**config.mk**
```make
export PLATFORM = asap7
export DESIGN_NAME = tm1638_refresh_sequencer
export DESIGN_NICKNAME = d
export VERILOG_FILES = /design/src/rtl/tm1638_refresh_sequencer.sv
export SDC_FILE = /design/constraint.sdc
export NUM_CORES = 1
export LEC_CHECK = 0
export ABC_AREA = 1
export BUFFER_PORTS_ARGS = -buffer_cell BUFx3_ASAP7_75t_R
export CAP_MARGIN = 20
export CORE_MARGIN = 1.5
export CORE_UTILIZATION = 35
export CORNER = WC
export CTS_CLUSTER_DIAMETER = 8
export DETAILED_ROUTE_END_ITERATION = 10
export PLACE_DENSITY = 0.57
export SLEW_MARGIN = 0
export SYNTH_ARGS = -nofsm -noshare
export SYNTH_HDL_FRONTEND = slang
export SYNTH_SLANG_ARGS = --single-unit
```
**constraint.sdc**
```tcl
# times in ps, capacitances in fF
create_clock -name clk -period 910 [get_ports clk]
set_input_delay 182 -clock clk [delete_from_list [all_inputs] [get_ports clk]]
set_output_delay 182 -clock clk [all_outputs]
set_load 3 [all_outputs]
```
**src/rtl/tm1638_refresh_sequencer.sv**
```systemverilog
// tm1638_refresh_sequencer
// Autonomous frame sequencer for the TM1638 LED & KEY board. It drives the
// activate/busy handshake of the SPI controller and repeats a fixed frame:
// auto-increment command, four 4-byte display writes taken from a 16-byte
// LED snapshot, brightness command, then a 4-byte key-scan read whose
// result is published on keys/keys_valid.
//
// Ports
//   clk, reset       : system clock, synchronous active-high reset
//   leds[127:0]      : display memory, byte i at [8i+7:8i] is grid address i
//   brightness[2:0]  : pulse-width setting 0..7
//   display_on       : display enable bit
//   refresh_req      : cut the inter-frame delay short
//   keys[7:0]        : raw key state (1 = pressed), keys_valid pulses on update
//   frame_count[31:0]: completed frames, wraps
//   fault            : sticky, set when busy never answers an activate
//   busy             : SPI controller busy
//   activate, in_cs  : transaction request and chip-select request
//   out_data[39:0]   : bytes to send, byte k at [8k+7:8k] (byte 0 first)
//   out_count, in_count : bytes to send / read in this transaction
//   in_data[31:0]    : bytes read back, byte k at [8k+7:8k]
module tm1638_refresh_sequencer #(
  parameter int unsigned POWER_UP_CYCLES = 32'd2_000_000,
  parameter int unsigned FRAME_DELAY     = 32'd460_000,
  parameter int unsigned BUSY_TIMEOUT    = 32'd1024
) (
  input  logic         clk,
  input  logic         reset,
  input  logic [127:0] leds,
  input  logic [2:0]   brightness,
  input  logic         display_on,
  input  logic         refresh_req,
  output logic [7:0]   keys,
  output logic         keys_valid,
  output logic [31:0]  frame_count,
  output logic         fault,
  input  logic         busy,
  output logic         activate,
  output logic         in_cs,
  output logic [39:0]  out_data,
  output logic [2:0]   out_count,
  output logic [2:0]   in_count,
  input  logic [31:0]  in_data
);

  typedef enum logic [3:0] {
    S_POWER_UP = 4'd0,
    S_LATCH    = 4'd1,
    S_AUTO_INC = 4'd2,
    S_XMIT     = 4'd3,
    S_BRIGHT   = 4'd4,
    S_READ     = 4'd5,
    S_PUBLISH  = 4'd6,
    S_DELAY    = 4'd7,
    S_SEND     = 4'd8,
    S_AWAIT    = 4'd9
  } state_t;

  state_t        state_r, state_nxt_s;
  state_t        ret_r, ret_nxt_s;
  logic [31:0]   cnt_r, cnt_nxt_s;
  logic [1:0]    g_r, g_nxt_s;
  logic [127:0]  snap_leds_r, snap_leds_nxt_s;
  logic [2:0]    snap_bright_r, snap_bright_nxt_s;
  logic          snap_on_r, snap_on_nxt_s;
  // Command states stage their descriptor here; it only reaches the
  // outputs when S_SEND launches, so the outputs stay stable in between.
  logic [39:0]   stage_data_r, stage_data_nxt_s;
  logic [2:0]    stage_out_r, stage_out_nxt_s;
  logic [2:0]    stage_in_r, stage_in_nxt_s;
  logic          busy_seen_r, busy_seen_nxt_s;
  logic          activate_nxt_s, in_cs_nxt_s;
  logic [39:0]   out_data_nxt_s;
  logic [2:0]    out_count_nxt_s, in_count_nxt_s;
  logic [7:0]    keys_nxt_s;
  logic          keys_valid_nxt_s;
  logic [31:0]   frame_count_nxt_s;
  logic          fault_nxt_s;

  // Only the K-line bits 0 and 4 of each scan byte carry keys on this board.
  logic unused_in_data_s;
  assign unused_in_data_s = ^in_data;

  // Next-state and next-output computation for the whole sequencer.
  always_comb begin
    state_nxt_s       = state_r;
    ret_nxt_s         = ret_r;
    cnt_nxt_s         = cnt_r;
    g_nxt_s           = g_r;
    snap_leds_nxt_s   = snap_leds_r;
    snap_bright_nxt_s = snap_bright_r;
    snap_on_nxt_s     = snap_on_r;
    stage_data_nxt_s  = stage_data_r;
    stage_out_nxt_s   = stage_out_r;
    stage_in_nxt_s    = stage_in_r;
    busy_seen_nxt_s   = busy_seen_r;
    activate_nxt_s    = activate;
    in_cs_nxt_s       = in_cs;
    out_data_nxt_s    = out_data;
    out_count_nxt_s   = out_count;
    in_count_nxt_s    = in_count;
    keys_nxt_s        = keys;
    keys_valid_nxt_s  = 1'b0;
    frame_count_nxt_s = frame_count;
    fault_nxt_s       = fault;

    case (state_r)
      S_POWER_UP: begin
        if (cnt_r == 32'd0) begin
          state_nxt_s = S_LATCH;
        end else begin
          cnt_nxt_s = cnt_r - 32'd1;
        end
      end
      S_LATCH: begin
        snap_leds_nxt_s   = leds;
        snap_bright_nxt_s = brightness;
        snap_on_nxt_s     = display_on;
        g_nxt_s           = 2'd0;
        state_nxt_s       = S_AUTO_INC;
      end
      S_AUTO_INC: begin
        stage_data_nxt_s = {32'h0000_0000, 8'h40};
        stage_out_nxt_s  = 3'd1;
        stage_in_nxt_s   = 3'd0;
        ret_nxt_s        = S_XMIT;
        state_nxt_s      = S_SEND;
      end
      S_XMIT: begin
        // Address byte first, then the four snapshot bytes of group g.
        stage_data_nxt_s = {snap_leds_r[{g_r, 5'b00000} +: 32],
                            8'hC0 + {4'b0000, g_r, 2'b00}};
        stage_out_nxt_s  = 3'd5;
        stage_in_nxt_s   = 3'd0;
        state_nxt_s      = S_SEND;
        if (g_r == 2'd3) begin
          ret_nxt_s = S_BRIGHT;
        end else begin
          ret_nxt_s = S_XMIT;
          g_nxt_s   = g_r + 2'd1;
        end
      end
      S_BRIGHT: begin
        stage_data_nxt_s = {32'h0000_0000, 4'h8, snap_on_r, snap_bright_r};
        stage_out_nxt_s  = 3'd1;
        stage_in_nxt_s   = 3'd0;
        ret_nxt_s        = S_READ;
        state_nxt_s      = S_SEND;
      end
      S_READ: begin
        stage_data_nxt_s = {32'h0000_0000, 8'h42};
        stage_out_nxt_s  = 3'd1;
        stage_in_nxt_s   = 3'd4;
        ret_nxt_s        = S_PUBLISH;
        state_nxt_s      = S_SEND;
      end
      S_PUBLISH: begin
        // Bit 0 of scan byte i is key i, bit 4 is key 4+i.
        keys_nxt_s        = {in_data[28], in_data[20], in_data[12], in_data[4],
                             in_data[24], in_data[16], in_data[8],  in_data[0]};
        keys_valid_nxt_s  = 1'b1;
        frame_count_nxt_s = frame_count + 32'd1;
        cnt_nxt_s         = FRAME_DELAY;
        state_nxt_s       = S_DELAY;
      end
      S_DELAY: begin
        if ((cnt_r == 32'd0) || refresh_req) begin
          state_nxt_s = S_LATCH;
        end else begin
          cnt_nxt_s = cnt_r - 32'd1;
        end
      end
      S_SEND: begin
        if (busy) begin
          activate_nxt_s = 1'b0;
        end else begin
          out_data_nxt_s  = stage_data_r;
          out_count_nxt_s = stage_out_r;
          in_count_nxt_s  = stage_in_r;
          in_cs_nxt_s     = 1'b1;
          activate_nxt_s  = 1'b1;
          busy_seen_nxt_s = 1'b0;
          cnt_nxt_s       = BUSY_TIMEOUT - 32'd1;
          state_nxt_s     = S_AWAIT;
        end
      end
      S_AWAIT: begin
        if (!busy_seen_r) begin
          if (busy) begin
            busy_seen_nxt_s = 1'b1;
            activate_nxt_s  = 1'b0;
          end else if (cnt_r == 32'd0) begin
            // Controller never answered: give up and re-initialise the board.
            activate_nxt_s = 1'b0;
            in_cs_nxt_s    = 1'b0;
            fault_nxt_s    = 1'b1;
            cnt_nxt_s      = POWER_UP_CYCLES;
            state_nxt_s    = S_POWER_UP;
          end else begin
            cnt_nxt_s = cnt_r - 32'd1;
          end
        end else begin
          if (!busy) begin
            in_cs_nxt_s = 1'b0;
            state_nxt_s = ret_r;
          end else begin
            state_nxt_s = S_AWAIT;
          end
        end
      end
      default: begin
        activate_nxt_s = 1'b0;
        in_cs_nxt_s    = 1'b0;
        cnt_nxt_s      = POWER_UP_CYCLES;
        state_nxt_s    = S_POWER_UP;
      end
    endcase
  end

  // State, datapath and registered outputs, with synchronous reset.
  always_ff @(posedge clk) begin
    if (reset) begin
      state_r       <= S_POWER_UP;
      ret_r         <= S_LATCH;
      cnt_r         <= POWER_UP_CYCLES;
      g_r           <= 2'd0;
      snap_leds_r   <= 128'd0;
      snap_bright_r <= 3'd0;
      snap_on_r     <= 1'b0;
      stage_data_r  <= 40'd0;
      stage_out_r   <= 3'd0;
      stage_in_r    <= 3'd0;
      busy_seen_r   <= 1'b0;
      activate      <= 1'b0;
      in_cs         <= 1'b0;
      out_data      <= 40'd0;
      out_count     <= 3'd0;
      in_count      <= 3'd0;
      keys          <= 8'd0;
      keys_valid    <= 1'b0;
      frame_count   <= 32'd0;
      fault         <= 1'b0;
    end else begin
      state_r       <= state_nxt_s;
      ret_r         <= ret_nxt_s;
      cnt_r         <= cnt_nxt_s;
      g_r           <= g_nxt_s;
      snap_leds_r   <= snap_leds_nxt_s;
      snap_bright_r <= snap_bright_nxt_s;
      snap_on_r     <= snap_on_nxt_s;
      stage_data_r  <= stage_data_nxt_s;
      stage_out_r   <= stage_out_nxt_s;
      stage_in_r    <= stage_in_nxt_s;
      busy_seen_r   <= busy_seen_nxt_s;
      activate      <= activate_nxt_s;
      in_cs         <= in_cs_nxt_s;
      out_data      <= out_data_nxt_s;
      out_count     <= out_count_nxt_s;
      in_count      <= in_count_nxt_s;
      keys          <= keys_nxt_s;
      keys_valid    <= keys_valid_nxt_s;
      frame_count   <= frame_count_nxt_s;
      fault         <= fault_nxt_s;
    end
  end

endmodule

```
**asap7_excerpts/config.mk**
```make
# Some lines of asap7/config.mk
# A value set with ?= is a default, which the design's own settings replace.
export DONT_USE_CELLS          = *x1p*_ASAP7* *xp*_ASAP7*
export DONT_USE_CELLS          += SDF* ICG*
export PLACE_DENSITY ?= 0.60
export MIN_ROUTING_LAYER       ?= M2
export MIN_CLK_ROUTING_LAYER   ?= M4
export MAX_ROUTING_LAYER       ?= M7
```
**asap7_excerpts/tech.lef**
```lef
# Some lines of asap7/lef/asap7_tech_1x_201209.lef
LAYER M1
  TYPE ROUTING ;
  DIRECTION VERTICAL ;
  PITCH 0.036 ;
  WIDTH 0.018 ;
END M1
LAYER M2
  TYPE ROUTING ;
  DIRECTION HORIZONTAL ;
  WIDTH 0.018 ;
  PITCH 0.045 0.036 ;
END M2
LAYER M3
  TYPE ROUTING ;
  DIRECTION VERTICAL ;
  PITCH 0.036 ;
  WIDTH 0.018 ;
END M3
LAYER M4
  TYPE ROUTING ;
  DIRECTION HORIZONTAL ;
  PITCH 0.048 ;
  WIDTH 0.024 ;
END M4
LAYER M5
  TYPE ROUTING ;
  DIRECTION VERTICAL ;
  PITCH 0.048 ;
  WIDTH 0.024 ;
END M5
LAYER M6
  TYPE ROUTING ;
  DIRECTION HORIZONTAL ;
  PITCH 0.064 ;
  WIDTH 0.032 ;
END M6
LAYER M7
  TYPE ROUTING ;
  DIRECTION VERTICAL ;
  PITCH 0.064 ;
  WIDTH 0.032 ;
  TYPE ROUTING ;
  DIRECTION VERTICAL ;
END M7
# Some lines of asap7/lef/asap7sc7p5t_28_R_1x_220121a.lef
SITE asap7sc7p5t
  CLASS CORE ;
  SIZE 0.054 BY 0.270 ;
END asap7sc7p5t
```
**asap7_excerpts/setRC.tcl**
```tcl
# Some lines of asap7/setRC.tcl
# kohm/um and fF/um, for estimates until the routed wires are extracted.
set_layer_rc -layer M2 -resistance 4.62311E-02 -capacitance 1.84542E-01
set_layer_rc -layer M3 -resistance 3.63251E-02 -capacitance 1.53955E-01
set_layer_rc -layer M4 -resistance 2.03083E-02 -capacitance 1.89434E-01
set_layer_rc -layer M5 -resistance 1.93005E-02 -capacitance 1.71593E-01
set_layer_rc -layer M6 -resistance 1.18619E-02 -capacitance 1.76146E-01
set_layer_rc -layer M7 -resistance 1.25311E-02 -capacitance 1.47030E-01
set_wire_rc -signal -resistance 3.23151E-02 -capacitance 1.73323E-01
set_wire_rc -clock -resistance 5.13971E-02 -capacitance 1.44549E-01
```
**asap7_excerpts/cells.lib**
```liberty
/* Parts of the Liberty data used for synthesis and timing (excerpt, values as in the source). It
   holds, for a selection of cell families, the type with the most total area after synthesis (run
   1). Some cells of the worst setup path after synthesis (run 1) are included. Delay tables are
   given for some arcs of that path, cut to the rows and columns near its slews and loads. Of an
   arc's conditions, only those that set its delay on the path are kept. All files have the units
   and conditions of the first. Everything else is left out. */
/* asap7/lib/NLDM/asap7sc7p5t_AO_RVT_SS_nldm_211120.lib.gz */
library (asap7sc7p5t_AO_RVT_SS_nldm_211120) {
  delay_model : table_lookup;
  capacitive_load_unit (1,ff);
  leakage_power_unit : "1pW";
  time_unit : "1ps";
  voltage_unit : "1V";
  nom_temperature : 100;
  nom_voltage : 0.63;
  operating_conditions (PVT_0P63V_100C) {
    process : 1;
    temperature : 100;
    voltage : 0.63;
  }
  lu_table_template (delay_template_7x7_x1) {
    variable_1 : input_net_transition;
    variable_2 : total_output_net_capacitance;
  }
  cell (AO21x1_ASAP7_75t_R) {
    area : 0.08748;
    pin (Y) {
      direction : output;
      function : "(A1 * A2) + (B)";
      timing () {
        related_pin : "B";
        timing_sense : positive_unate;
        timing_type : combinational;
        when : "(!A1 * A2)";
        cell_fall (delay_template_7x7_x1) {
          index_1 ("10, 20");
          index_2 ("1.44, 2.88, 5.76");
          values ( \
            "37.1781, 45.1118, 59.6041", \
            "39.5338, 47.4676, 61.9615" \
          );
        }
      }
    }
    pin (A1) {
      direction : input;
      capacitance : 0.514506;
      rise_capacitance : 0.514506;
      fall_capacitance : 0.50706;
    }
    pin (A2) {
      direction : input;
      capacitance : 0.528252;
      rise_capacitance : 0.528014;
      fall_capacitance : 0.528252;
    }
    pin (B) {
      direction : input;
      capacitance : 0.529141;
      rise_capacitance : 0.525341;
      fall_capacitance : 0.529141;
    }
  }
}
/* asap7/lib/NLDM/asap7sc7p5t_INVBUF_RVT_SS_nldm_220122.lib.gz */
library (asap7sc7p5t_INVBUF_RVT_SS_nldm_211120) {
  lu_table_template (delay_template_7x7_x1) {
    variable_1 : input_net_transition;
    variable_2 : total_output_net_capacitance;
  }
  cell (BUFx12f_ASAP7_75t_R) {
    area : 0.26244;
    pin (Y) {
      direction : output;
      function : "A";
      timing () {
        related_pin : "A";
        timing_sense : positive_unate;
        timing_type : combinational;
        cell_fall (delay_template_7x7_x1) {
          index_1 ("20, 40");
          index_2 ("5.76, 11.52");
          values ( \
            "29.0593, 32.5401", \
            "35.9052, 39.4659" \
          );
        }
      }
    }
    pin (A) {
      direction : input;
      capacitance : 2.17579;
      rise_capacitance : 2.17579;
      fall_capacitance : 2.17482;
    }
  }
  cell (BUFx2_ASAP7_75t_R) {
    area : 0.0729;
    leakage_power () {
      value : 1885.9;
    }
    pin (Y) {
      direction : output;
      function : "A";
    }
    pin (A) {
      direction : input;
      capacitance : 0.5065;
      rise_capacitance : 0.5065;
      fall_capacitance : 0.506375;
    }
  }
  cell (INVx1_ASAP7_75t_R) {
    area : 0.04374;
    leakage_power () {
      value : 707.158;
    }
    pin (Y) {
      direction : output;
      function : "!A";
    }
    pin (A) {
      direction : input;
      capacitance : 0.578766;
      rise_capacitance : 0.578766;
      fall_capacitance : 0.578112;
    }
  }
}
/* asap7/lib/NLDM/asap7sc7p5t_OA_RVT_SS_nldm_211120.lib.gz */
library (asap7sc7p5t_OA_RVT_SS_nldm_211120) {
  cell (OA21x2_ASAP7_75t_R) {
    area : 0.10206;
    leakage_power () {
      value : 2495.68;
    }
    pin (Y) {
      direction : output;
      function : "(A1 * B) + (A2 * B)";
    }
    pin (A1) {
      direction : input;
      capacitance : 0.513005;
      rise_capacitance : 0.508331;
      fall_capacitance : 0.513005;
    }
    pin (A2) {
      direction : input;
      capacitance : 0.542924;
      rise_capacitance : 0.542924;
      fall_capacitance : 0.542145;
    }
    pin (B) {
      direction : input;
      capacitance : 0.531608;
      rise_capacitance : 0.531608;
      fall_capacitance : 0.525547;
    }
  }
}
/* asap7/lib/NLDM/asap7sc7p5t_SEQ_RVT_SS_nldm_220123.lib */
library (asap7sc7p5t_SEQ_RVT_SS_nldm_220123) {
  lu_table_template (delay_template_7x7) {
    variable_1 : input_net_transition;
    variable_2 : total_output_net_capacitance;
  }
  cell (DFFHQNx1_ASAP7_75t_R) {
    area : 0.2916;
    leakage_power () {
      value : 3148.24;
    }
    pin (QN) {
      direction : output;
      function : "IQN";
      timing () {
        related_pin : "CLK";
        timing_sense : non_unate;
        timing_type : rising_edge;
        cell_fall (delay_template_7x7) {
          index_1 ("5, 10");
          index_2 ("1.44, 2.88, 5.76, 11.52");
          values ( \
            "77.2515, 90.3294, 109.369, 140.568", \
            "79.0601, 92.1511, 111.196, 142.39" \
          );
        }
      }
    }
    pin (CLK) {
      direction : input;
      capacitance : 0.446638;
      rise_capacitance : 0.446567;
      fall_capacitance : 0.446638;
    }
    pin (D) {
      direction : input;
      capacitance : 0.524726;
      rise_capacitance : 0.524726;
      fall_capacitance : 0.518657;
    }
    ff (IQN,IQNN) {
      clocked_on : "CLK";
      next_state : "!D";
    }
  }
}
/* asap7/lib/NLDM/asap7sc7p5t_SIMPLE_RVT_SS_nldm_211120.lib.gz */
library (asap7sc7p5t_SIMPLE_RVT_SS_nldm_211120) {
  lu_table_template (delay_template_7x7_x1) {
    variable_1 : input_net_transition;
    variable_2 : total_output_net_capacitance;
  }
  cell (NAND2x1_ASAP7_75t_R) {
    area : 0.08748;
    leakage_power () {
      value : 1019.9;
    }
    pin (Y) {
      direction : output;
      function : "(!A) + (!B)";
    }
    pin (A) {
      direction : input;
      capacitance : 0.924899;
      rise_capacitance : 0.924899;
      fall_capacitance : 0.89242;
    }
    pin (B) {
      direction : input;
      capacitance : 0.924444;
      rise_capacitance : 0.924352;
      fall_capacitance : 0.924444;
    }
  }
  cell (NAND2x2_ASAP7_75t_R) {
    area : 0.1458;
    pin (Y) {
      direction : output;
      function : "(!A) + (!B)";
      timing () {
        related_pin : "B";
        timing_sense : negative_unate;
        timing_type : combinational;
        cell_fall (delay_template_7x7_x1) {
          index_1 ("40, 80");
          index_2 ("2.88, 5.76");
          values ( \
            "22.8616, 30.7435", \
            "29.7979, 40.5806" \
          );
        }
      }
    }
    pin (A) {
      direction : input;
      capacitance : 1.79122;
      rise_capacitance : 1.79122;
      fall_capacitance : 1.73033;
    }
    pin (B) {
      direction : input;
      capacitance : 1.91095;
      rise_capacitance : 1.91095;
      fall_capacitance : 1.90864;
    }
  }
  cell (NOR2x2_ASAP7_75t_R) {
    area : 0.1458;
    pin (Y) {
      direction : output;
      function : "(!A * !B)";
      timing () {
        related_pin : "B";
        timing_sense : negative_unate;
        timing_type : combinational;
        cell_fall (delay_template_7x7_x1) {
          index_1 ("40, 80, 160");
          index_2 ("1.44, 2.88");
          values ( \
            "20.764, 25.9905", \
            "28.0662, 35.3628", \
            "38.5984, 48.7032" \
          );
        }
      }
    }
    pin (A) {
      direction : input;
      capacitance : 1.81013;
      rise_capacitance : 1.75854;
      fall_capacitance : 1.81013;
    }
    pin (B) {
      direction : input;
      capacitance : 1.92722;
      rise_capacitance : 1.92722;
      fall_capacitance : 1.9247;
    }
  }
}
```
# The excerpt's cells in the synthesized netlist (run 1)
[synth_cell_usage]
columns = ["cell_type", "n", "total_area_um2"]
rows = [
  ["DFFHQNx1", 300, 87.480],
  ["OA21x2", 198, 20.208],
  ["NAND2x1", 205, 17.933],
  ["BUFx2", 212, 15.455],
  ["INVx1", 257, 11.241],
  ["AO21x1", 99, 8.661],
  ["NOR2x2", 11, 1.604],
  ["NAND2x2", 9, 1.312],
  ["BUFx12f", 1, 0.262],
  ["other types (27)", 507, 56.600],
  ["all cells", 1799, 220.756],
]

# Worst setup path after synthesis (run 1), arc by arc
# No wires, ideal clock.
[synth_launch]
path_kind = "register -> register"
launch_clock_arrival_ps = 0.0
[synth_path_arcs]
columns = ["cell_type", "arc", "edge_in_out", "in_slew_ps", "fanout", "load_fF", "cell_delay_ps"]
rows = [
  ["DFFHQNx1", "CLK to QN", "rise to fall", 0.0, 3, 3.20, 90.6],
  ["NAND2x2", "A to Y", "fall to rise", 57.9, 3, 2.76, 37.0],
  ["NOR2x2", "A to Y", "rise to fall", 40.9, 7, 6.22, 37.3],
  ["NAND2x2", "A to Y", "fall to rise", 42.8, 6, 6.38, 45.0],
  ["NOR2x2", "A to Y", "rise to fall", 59.8, 6, 6.29, 43.8],
  ["NAND2x2", "A to Y", "fall to rise", 47.9, 5, 5.17, 42.7],
  ["NOR2x2", "B to Y", "rise to fall", 53.1, 1, 1.92, 25.2],
  ["NOR2x2", "B to Y", "fall to rise", 24.1, 8, 5.51, 31.3],
  ["NAND2x2", "B to Y", "rise to fall", 47.2, 2, 4.10, 27.7],
  ["BUFx12f", "A to Y", "fall to fall", 31.9, 10, 8.64, 34.9],
  ["AO21x1", "B to Y", "fall to fall", 15.8, 1, 1.91, 41.1],
  ["NAND2x2", "B to Y", "fall to rise", 26.6, 1, 0.52, 16.2],
]
[synth_path_end]
arrival_time_ps = 472.7
t_required_ps = 880.9
path_slack_ps = 408.2

==> qor.yml, run 1 <==
finish:
  utilization: 0.3956
  insertedDiodeCount: 0
  nets: 2027
  seq_area_um2: 87.49
  final_common_cell: "DFFHQNx1"
  multi_input_area_um2: 105.0
  fillers: 3016
  layout_common_cells: "DFFHQNx1 (299), INVx1 (251), BUFx3 (230)"
  synthToLayoutAreaGrowth_pct: 11.54
  drive_gt1_frac: 0.3820
clock_tree:
  holdBufCountCts: 0
  postCtsSetupBuffers: 0
  cts_tree: "done"
  htreeDepth: 1
  cts_buffers: 30
  clockRootBuffer: "BUFx8"
  clock_latency_ps: 148
  clkSinkCount: 300
  clkTransAtPathRegs_ps: 21
  cts_buffer_depth: 3
  postCtsResizedCells: 0
route:
  drt-vias-per-instance: 7.133
  dr.first_iter.drc_count: 276
  route.m4.wl_um: 384
  drtPass1Iterations: 4
  m3_length_mm: 2.340
  m2_length_mm: 2.077
  drc: 0
  wl_per_cell_um: 2.436
  ant_nets: 0
  routed_wl_mm: 5.032
  route.vias.total: 14740
timing:
  finalSetupTns_ps: 0
  tightest_slew_ps: 295.5
  setup_viol: 0
  fmax_ghz: 1.389
  min_period_ps: 719.8
  slew_headroom: 0.07665
  report.final.slew_viol_count: 0
  rsz0062_at_grt: "false"
  hold_violations: 0
  skew_ps: 20.33
  finalCritPeriodShare: 0.7910
logic_synthesis:
  synthFlopType: "DFFHQNx1"
  yosys_register_bits: 300
  yosys_warnings: 1
  synthCells: 1799
  netlist_area_um2: 220.8
  syn_avg_cell_area_um2: 0.1227
  synth_cell_types: 36
  synth.yosys.seq_area_share: 0.3963
  async_reset_ff_frac: 0
placement:
  hpwl_mm: 3.497
  place.gp.congestion: 0.5505
  port_buffers: 228
floorplan:
  rows: 92
  fp.dieW_um: 28.11
  io_pins: 258
  start_util: 0.3547
  core_um2: 622.4
  die_height_um: 28.11
  dieArea_um2: 790.4
critical_path:
  path_buf_inv: 3
  cp_slowest_cell: "BUFx5"
  cp.required_ps: 1032
  critPathKind: "register to register"
  cpPeakStageDelay_ps: 145
  worstPathMaxFanout: 79
  path_delay_family: "buffers and inverters"
  start_kind: "register"
  cp.arrival_ps: 842
  endpoint_kind: "register"
  crit_chain: "INVx1, NOR2x1, NAND2x1, BUFx5, BUFx5, OA21x2, OA21x2"
grt:
  grt_pass1_wl_mm: 7.678
  grt_overflow: 0
  grtUsageTotal: 0.07494
  grt_pass1_vias: 13810
  grt_max_degree: 101
power:
  leakage_nw: 3445
  power.total_w: 0.001074
  worst_ir_drop_vdd_mv: 1.529
  p_per_area_nw_per_um2: 4362
run_status:
  status: "finished clean"
min_path:
  min_path_type: "input pin to register"
job:
  max-cap-violations: 0
cells by family after synthesis:
kind of cell / after synthesis / share of synthesized area
AND/OR/NAND/NOR: 425 / 0.1844
AO/OA/AOI/OAI: 579 / 0.2832
other: 1 / 0.0001981
buffers and inverters: 483 / 0.1279
flip-flops: 300 / 0.3963
XOR/XNOR: 11 / 0.007992
layout make-up:
class / instances / area share
multi-input cells: 1015 / 0.4264
flip-flops and latches: 300 / 0.3553
repair buffers: 245 / 0.08769
inverters: 262 / 0.04778
clock buffers: 33 / 0.03890
well taps: 184 / 0.02179
clock inverters: 22 / 0.02126
tie cells: 5 / 0.0008882
path summary, 6_finish.rpt:
path | depth (start not counted) | endpoint | from | slack, ps
worst max register to register | 7 | snap_leds_r[65]$_SDFFE_PP0P_ | state_r[1]$_SDFFE_PP0P_ | 190
worst min register to register | 1 | frame_count[24]$_SDFFE_PP0P_ | frame_count[24]$_SDFFE_PP0P_ | 85
worst min-delay path | 2 | keys[6]$_SDFFE_PP0P_ | in_data[20] | 71
worst max-delay path | 7 | snap_leds_r[65]$_SDFFE_PP0P_ | state_r[1]$_SDFFE_PP0P_ | 190
flip-flops by register name (all words and copies together) (netlist names), 3 cells and up:
register and count:
snap_leds_r 128, ret_r 3, cnt_r 32, out_data 38
state_r 4, stage_data_r 38, snap_bright_r 3, frame_count 32
keys 8
cells in the mapped netlist, drive strengths merged (3+ instances only):
cell	count	area, um^2
AND3	30	2.624
AND2	60	5.249
OA211	114	13.30
XOR2	9	1.443
INV	262	11.62
BUF	221	16.62
NOR2	72	6.940
OR3	7	0.6124
OR4	3	0.3062
AO22	32	4.199
NAND2	214	19.25
DFFHQN	300	87.48
AOI21	88	10.26
OAI21	41	4.782
NOR3	5	0.8019
OA21	198	20.21
NAND3	25	4.010
AND4	7	0.7436
AO21	99	8.661
layer usage:
metal	global-route usage	vias up	share of wire
M4	0.02240	187	0.076
M2	0.1740	8077	0.41
M6	0	0	0
M5	0.02185	0	0.046
M3	0.1475	602	0.47
M1	-	5871	-
M7	0	-	0
stage by stage:
step | cells | hold WS, ps | worst slack (ps) | instance area [um^2]
after detailed placement | 2011 | 85.80 | 241.4 | 231.4
final | 2066 | 71.22 | 190.2 | 246.2
after global placement | 2011 | 84.95 | 243.1 | 231.4
after CTS | 2066 | 65.20 | 232.3 | 246.2
after global routing | 2066 | 61.92 | 155.1 | 246.2
after floorplan | 1803 | 82.28 | 408.2 | 220.9
power breakdown:
group | total, W | switching (W) | internal, W
sequential | 0.000441 | 0.0000321 | 0.000408
clock | 0.000345 | 0.000152 | 0.000192
combinational | 0.000289 | 0.000153 | 0.000133
total | 0.00107 | 0.000338 | 0.000733
(Power assumes the default switching activity.)
==> run 2, diff against run 1 <==
--- a/config.mk
+++ b/config.mk
@@ -5,7 +5,7 @@
 export SDC_FILE = /design/constraint.sdc
 export NUM_CORES = 1
 export LEC_CHECK = 0
-export ABC_AREA = 1
+export ABC_AREA = 0
 export BUFFER_PORTS_ARGS = -buffer_cell BUFx3_ASAP7_75t_R
 export CAP_MARGIN = 20
 export CORE_MARGIN = 1.5
@@ -13,7 +13,7 @@
 export CORNER = WC
 export CTS_CLUSTER_DIAMETER = 8
 export DETAILED_ROUTE_END_ITERATION = 10
-export PLACE_DENSITY = 0.57
+export PLACE_DENSITY = 0.59
 export SLEW_MARGIN = 0
 export SYNTH_ARGS = -nofsm -noshare
 export SYNTH_HDL_FRONTEND = slang
==> constraint.sdc (replaced) <==
# times in ps, capacitances in fF
create_clock -name clk -period 630 [get_ports clk]
set_input_delay 126 -clock clk [delete_from_list [all_inputs] [get_ports clk]]
set_output_delay 126 -clock clk [all_outputs]
set_load 3 [all_outputs]
==> qor.yml, run 2 <==
timing:
  min_period_ps: 587.2
  finalCritPeriodShare: 0.9321
  fin_ws_ps: 42.76
  skew_ps: 17.39
  slew_headroom: 0.3841
  hold_violations: 0
  fmax_ghz: 1.703
  report.final.slew_viol_count: 0
  rsz0062_at_grt: "false"
  setup_viol: 0
  tightest_slew_ps: 197.1
route:
  dr.first_iter.drc_count: 444
  drtPass1Iterations: 4
  route.vias.total: 14100
  ant_nets: 0
  drc: 0
  wl_per_cell_um: 2.472
  drt-vias-per-instance: 7.256
  routed_wl_mm: 4.804
logic_synthesis:
  synthTopCellsByCount: "BUFx2 (310), DFFHQNx1 (300), NAND2x1 (267), OA211x2 (254), INVx1 (178)"
  synthCells: 1745
  synth_area_leader_cell: "DFFHQNx1"
  synth.yosys.seq_area_share: 0.4071
  yosys.area.top_type_share: 0.4071
  synthTopCellsByArea: "DFFHQNx1 (41%), OA211x2 (14%), NAND2x1 (11%)"
  async_reset_ff_frac: 0
  synth_cell_types: 34
  netlist_area_um2: 214.9
  synthFlopType: "DFFHQNx1"
  yosysMostFrequentCell: "BUFx2"
  syn_avg_cell_area_um2: 0.1232
  yosys_warnings: 1
  yosys_register_bits: 300
placement:
  port_buffers: 228
  pre_cts_slack_ps: 54.70
  place.gp.congestion: 0.5571
  dpl-instance-area_um2: 221.9
  hpwl_mm: 3.451
floorplan:
  rows: 91
  io_pins: 258
  fp.dieW_um: 27.78
  dieArea_um2: 771.7
  core_um2: 607.7
  start_util: 0.3537
  die_height_um: 27.78
finish:
  insertedDiodeCount: 0
  fillers: 2966
  synthToLayoutAreaGrowth_pct: 9.437
  final_common_cell: "DFFHQNx1"
  largest_reg_flops: 128
  nets: 1909
  top_regs: "snap_leds_r: 128 flops, out_data: 38 flops, stage_data_r: 38 flops"
  drive_gt1_frac: 0.4248
  multi_input_area_um2: 96.39
  layout_common_cells: "DFFHQNx1 (298), NAND2x1 (267), OA211x2 (254)"
  seq_area_um2: 87.52
  final_area_um2: 235.2
  largest_register: "snap_leds_r"
  utilization: 0.3870
clock_tree:
  cts_buffer_depth: 3
  clkSinkCount: 300
  clkTransAtPathRegs_ps: 23
  htreeDepth: 1
  postCtsSetupBuffers: 0
  clock_latency_ps: 142
  cts_buffers: 27
  cts_tree: "done"
  clockRootBuffer: "BUFx8"
  holdBufCountCts: 0
  postCtsResizedCells: 0
critical_path:
  start_kind: "register"
  cpPeakStageDelay_ps: 104
  cp_slowest_cell: "DFFHQNx1"
  cp.required_ps: 760
  crit_chain: "AND5x1, AND4x1, AND3x1, OAI21x1, OA21x2, AND2x2, AO32x1"
  endpoint_kind: "register"
  cp.arrival_ps: 717
  worstPathMaxFanout: 14
  critPathKind: "register to register"
power:
  power.total_w: 0.001787
  worst_ir_drop_vdd_mv: 2.045
  p_per_area_nw_per_um2: 7597
  leakage_nw: 3246
min_path:
  min_path_type: "input pin to register"
run_status:
  status: "finished clean"
grt:
  grt_pass1_vias: 12680
  grtUsageTotal: 0.07246
  grt_overflow: 0
  grt_pass1_wl_mm: 7.178
  grt_max_degree: 75
job:
  max-cap-violations: 0
==> run 2: cell count changes after synthesis, moves of 24 or more <==
| cell | delta |
|---|---|
| OA21x2 | -108 |
| AOI21x1 | -72 |
| AO22x1 | -27 |
| INVx1 | -79 |
| NAND2x1 | +62 |
| AND2x2 | -24 |
| OA211x2 | +140 |
| AO21x1 | -61 |
| BUFx2 | +98 |
| NAND3x1 | -24 |
| OR3x1 | +38 |
==> run 2: layer usage <==
metal  track usage  vias up  wire length (um)  share of wire
M3          0.1290      662              2046           0.43
M5         0.01788        0               162          0.034
M4         0.02805      141               477          0.099
M1               -     5647                 -              -
M7               0        -                 0              0
M2          0.1815     7648              2117           0.44
M6               0        0                 0              0
==> run 2: power by group <==
part	switching, W	internal [W]	total (W)
registers	0.0000755	0.000634	0.000710
logic	0.000313	0.000307	0.000621
clock network	0.000205	0.000250	0.000455
==> run 2: final timing paths <==
path / startpoint / endpoint / slack [ps] / cells after the start
max reg2reg: cnt_r[0]$_SDFFE_PP0P_ / cnt_r[27]$_SDFFE_PP0P_ / 43 / 7
max: cnt_r[0]$_SDFFE_PP0P_ / cnt_r[27]$_SDFFE_PP0P_ / 43 / 7
min reg2reg: cnt_r[31]$_SDFFE_PP0P_ / cnt_r[31]$_SDFFE_PP0P_ / 81 / 1
min: leds[92] / snap_leds_r[92]$_SDFFE_PP0P_ / 31 / 2
==> run 2: kinds of logic after synthesis <==
family | share of synthesized area
compound gates | 0.2339
xor+xnor | 0.01126
buf+inv | 0.1442
flops | 0.4071
simple gates | 0.2034
other cells | 0.0002035
==> run 2: cell type report <==
class                      instances  share of cell area
timing repair buffer             278              0.1047
tie                                5           0.0009299
clock buffer                      32             0.03744
sequential                       300              0.3721
multi-input combinational        951              0.4098
inverter                         178             0.03335
clock inverter                    17             0.01903
tap                              182             0.02257
==> run 2: critical path: cells and delay by family (launching register included) <==
kind,cells,cell delay [ps]
and+or+nand+nor,4,291
AOI/OAI and AO/OA,3,173
DFF,1,104
==> run 2: stage by stage <==
stage	hold slack (ps)	TNS, ps	cells
detailed placement	81.86	0	1894
global placement	78.82	0	1894
floorplan	75.60	-1.603	1749
finish	31.39	0	1943
CTS	22.75	0	1943
global route	21.78	0	1943
==> run 3, diff against run 2 <==
--- a/config.mk
+++ b/config.mk
@@ -13,6 +13,7 @@
 export CORNER = WC
 export CTS_CLUSTER_DIAMETER = 8
 export DETAILED_ROUTE_END_ITERATION = 10
+export MAX_ROUTING_LAYER = M5
 export PLACE_DENSITY = 0.59
 export SLEW_MARGIN = 0
 export SYNTH_ARGS = -nofsm -noshare
==> qor.yml, run 3 (synthesis results as in run 2) <==
route:
  drc: 0
  dr.first_iter.drc_count: 355
  wl_per_cell_um: 2.474
  ant_nets: 0
  route.vias.total: 14070
  route.m4.wl_um: 419
  drtPass1Iterations: 4
  m3_length_mm: 1.988
  routed_wl_mm: 4.787
  drt-vias-per-instance: 7.273
  m2_length_mm: 2.183
power:
  p_per_area_nw_per_um2: 7619
  swShare: 0.3299
  leakage_nw: 3230
  combPwrFrac: 0.346
  worst_ir_drop_vdd_mv: 2.002
  p_seq_frac: 0.397
  power.total_w: 0.001788
  p_int_w: 0.001195
  power_switching_w: 0.0005897
  clock_power_share: 0.257
clock_tree:
  postCtsSetupBuffers: 0
  cts_buffer_depth: 3
  clockRootBuffer: "BUFx8"
  cts_buffers: 26
  holdBufCountCts: 0
  cts_tree: "done"
  postCtsResizedCells: 0
  clock_latency_ps: 140
  clkTransAtPathRegs_ps: 24
  clkSinkCount: 300
  htreeDepth: 1
min_path:
  min_path_type: "input pin to register"
grt:
  grt_max_degree: 95
  grt_pass1_vias: 12740
  grt_overflow: 0
  grtUsageTotal: 0.09345
  grt_pass1_wl_mm: 7.108
timing:
  fmax_ghz: 1.676
  hold_violations: 0
  fin_ws_ps: 33.51
  rsz0062_at_grt: "false"
  finalSetupTns_ps: 0
  min_period_ps: 596.5
  tightest_slew_ps: 232.5
  finalCritPeriodShare: 0.9468
  slew_headroom: 0.2735
  skew_ps: 17.60
  setup_viol: 0
  report.final.slew_viol_count: 0
finish:
  top_regs: "snap_leds_r: 128 flops, out_data: 38 flops, stage_data_r: 38 flops"
  layout_common_cells: "DFFHQNx1 (298), NAND2x1 (267), OA211x2 (254)"
  stdcell_count: 1935
  final_common_cell: "DFFHQNx1"
  final_area_um2: 234.6
  largest_reg_flops: 128
  insertedDiodeCount: 0
  synthToLayoutAreaGrowth_pct: 9.172
  fillers: 2963
  nets: 1902
  largest_register: "snap_leds_r"
  drive_gt1_frac: 0.4221
critical_path:
  cp.arrival_ps: 718
  critPathKind: "register to register"
  start_kind: "register"
  reg2reg_setup_slack_ps: 34
  endpoint_kind: "register"
  worstPathMaxFanout: 14
  cp.required_ps: 752
placement:
  port_buffers: 228
  dpl-instance-area_um2: 221.1
  hpwl_mm: 3.431
  place.gp.congestion: 0.6092
  numPlacedInstances: 1888
  pre_cts_slack_ps: 52.00
floorplan:
  core_um2: 607.7
  start_util: 0.3537
  fp.dieW_um: 27.78
  dieArea_um2: 771.7
  io_pins: 258
  die_height_um: 27.78
  rows: 91
run_status:
  status: "finished clean"
job:
  max-cap-violations: 0
==> run 3: cell types whose count changed in the layout (fill, tap and decap cells not counted), sizes merged <==
cell,previous run,this run
BUF,310,303
INV,184,182
CKINVDC,11,12
==> run 3: metrics by stage <==
stage	hold slack, ps	util
2_1_floorplan	75.60	-
3_3_place_gp	78.79	0.3639
3_5_place_dp	79.49	0.3639
4_1_cts	24.72	0.3861
5_1_grt	23.23	0.3861
6_report	31.97	0.3861
==> run 3: layer usage <==
layer | track usage | part of all wire | vias up
M3 | 0.1254 | 0.42 | 649
M2 | 0.1834 | 0.46 | 7642
M6 | - | 0 | 0
M4 | 0.02595 | 0.088 | 151
M7 | - | 0 | -
M1 | - | - | 5632
M5 | 0.01907 | 0.041 | 0
==> run 3: worst paths after layout <==
kind,from,to,depth (start not counted)
hold reg to reg,cnt_r[31]$_SDFFE_PP0P_,cnt_r[31]$_SDFFE_PP0P_,1
setup reg to reg,cnt_r[0]$_SDFFE_PP0P_,cnt_r[27]$_SDFFE_PP0P_,7
setup / recovery,cnt_r[0]$_SDFFE_PP0P_,cnt_r[27]$_SDFFE_PP0P_,7
hold / removal,leds[49],snap_leds_r[49]$_SDFFE_PP0P_,2
==> run 3: final cells by class <==
cell class	instances	area, um^2	share of cell area
Clock buffer	31	9.010	0.03840
Clock inverter	16	4.461	0.01902
Inverter	178	7.844	0.03343
Multi-Input combinational cell	951	96.39	0.4108
Sequential cell	300	87.52	0.3730
Tap cell	182	5.307	0.02262
Tie cell	5	0.2187	0.0009321
Timing Repair Buffer	272	23.87	0.1017
==> run 3: power by group through the flow <==
stage               Combinational (W)  Clock, W  Sequential [W]
floorplan                    0.000610         0        0.000711
global placement             0.000614         0        0.000726
detailed placement           0.000618         0        0.000725
CTS                          0.000621  0.000466        0.000710
global route                 0.000657  0.000480        0.000716
finish                       0.000619  0.000459        0.000710
==> run 3: worst max-delay path, stage by stage, from the launching register on <==
cell and delay, ps:
DFFHQNx1 106, AND5x1 95, AND4x1 80, AND3x1 72
OAI21x1 51, OA21x2 79, AND2x2 45, AO32x1 45
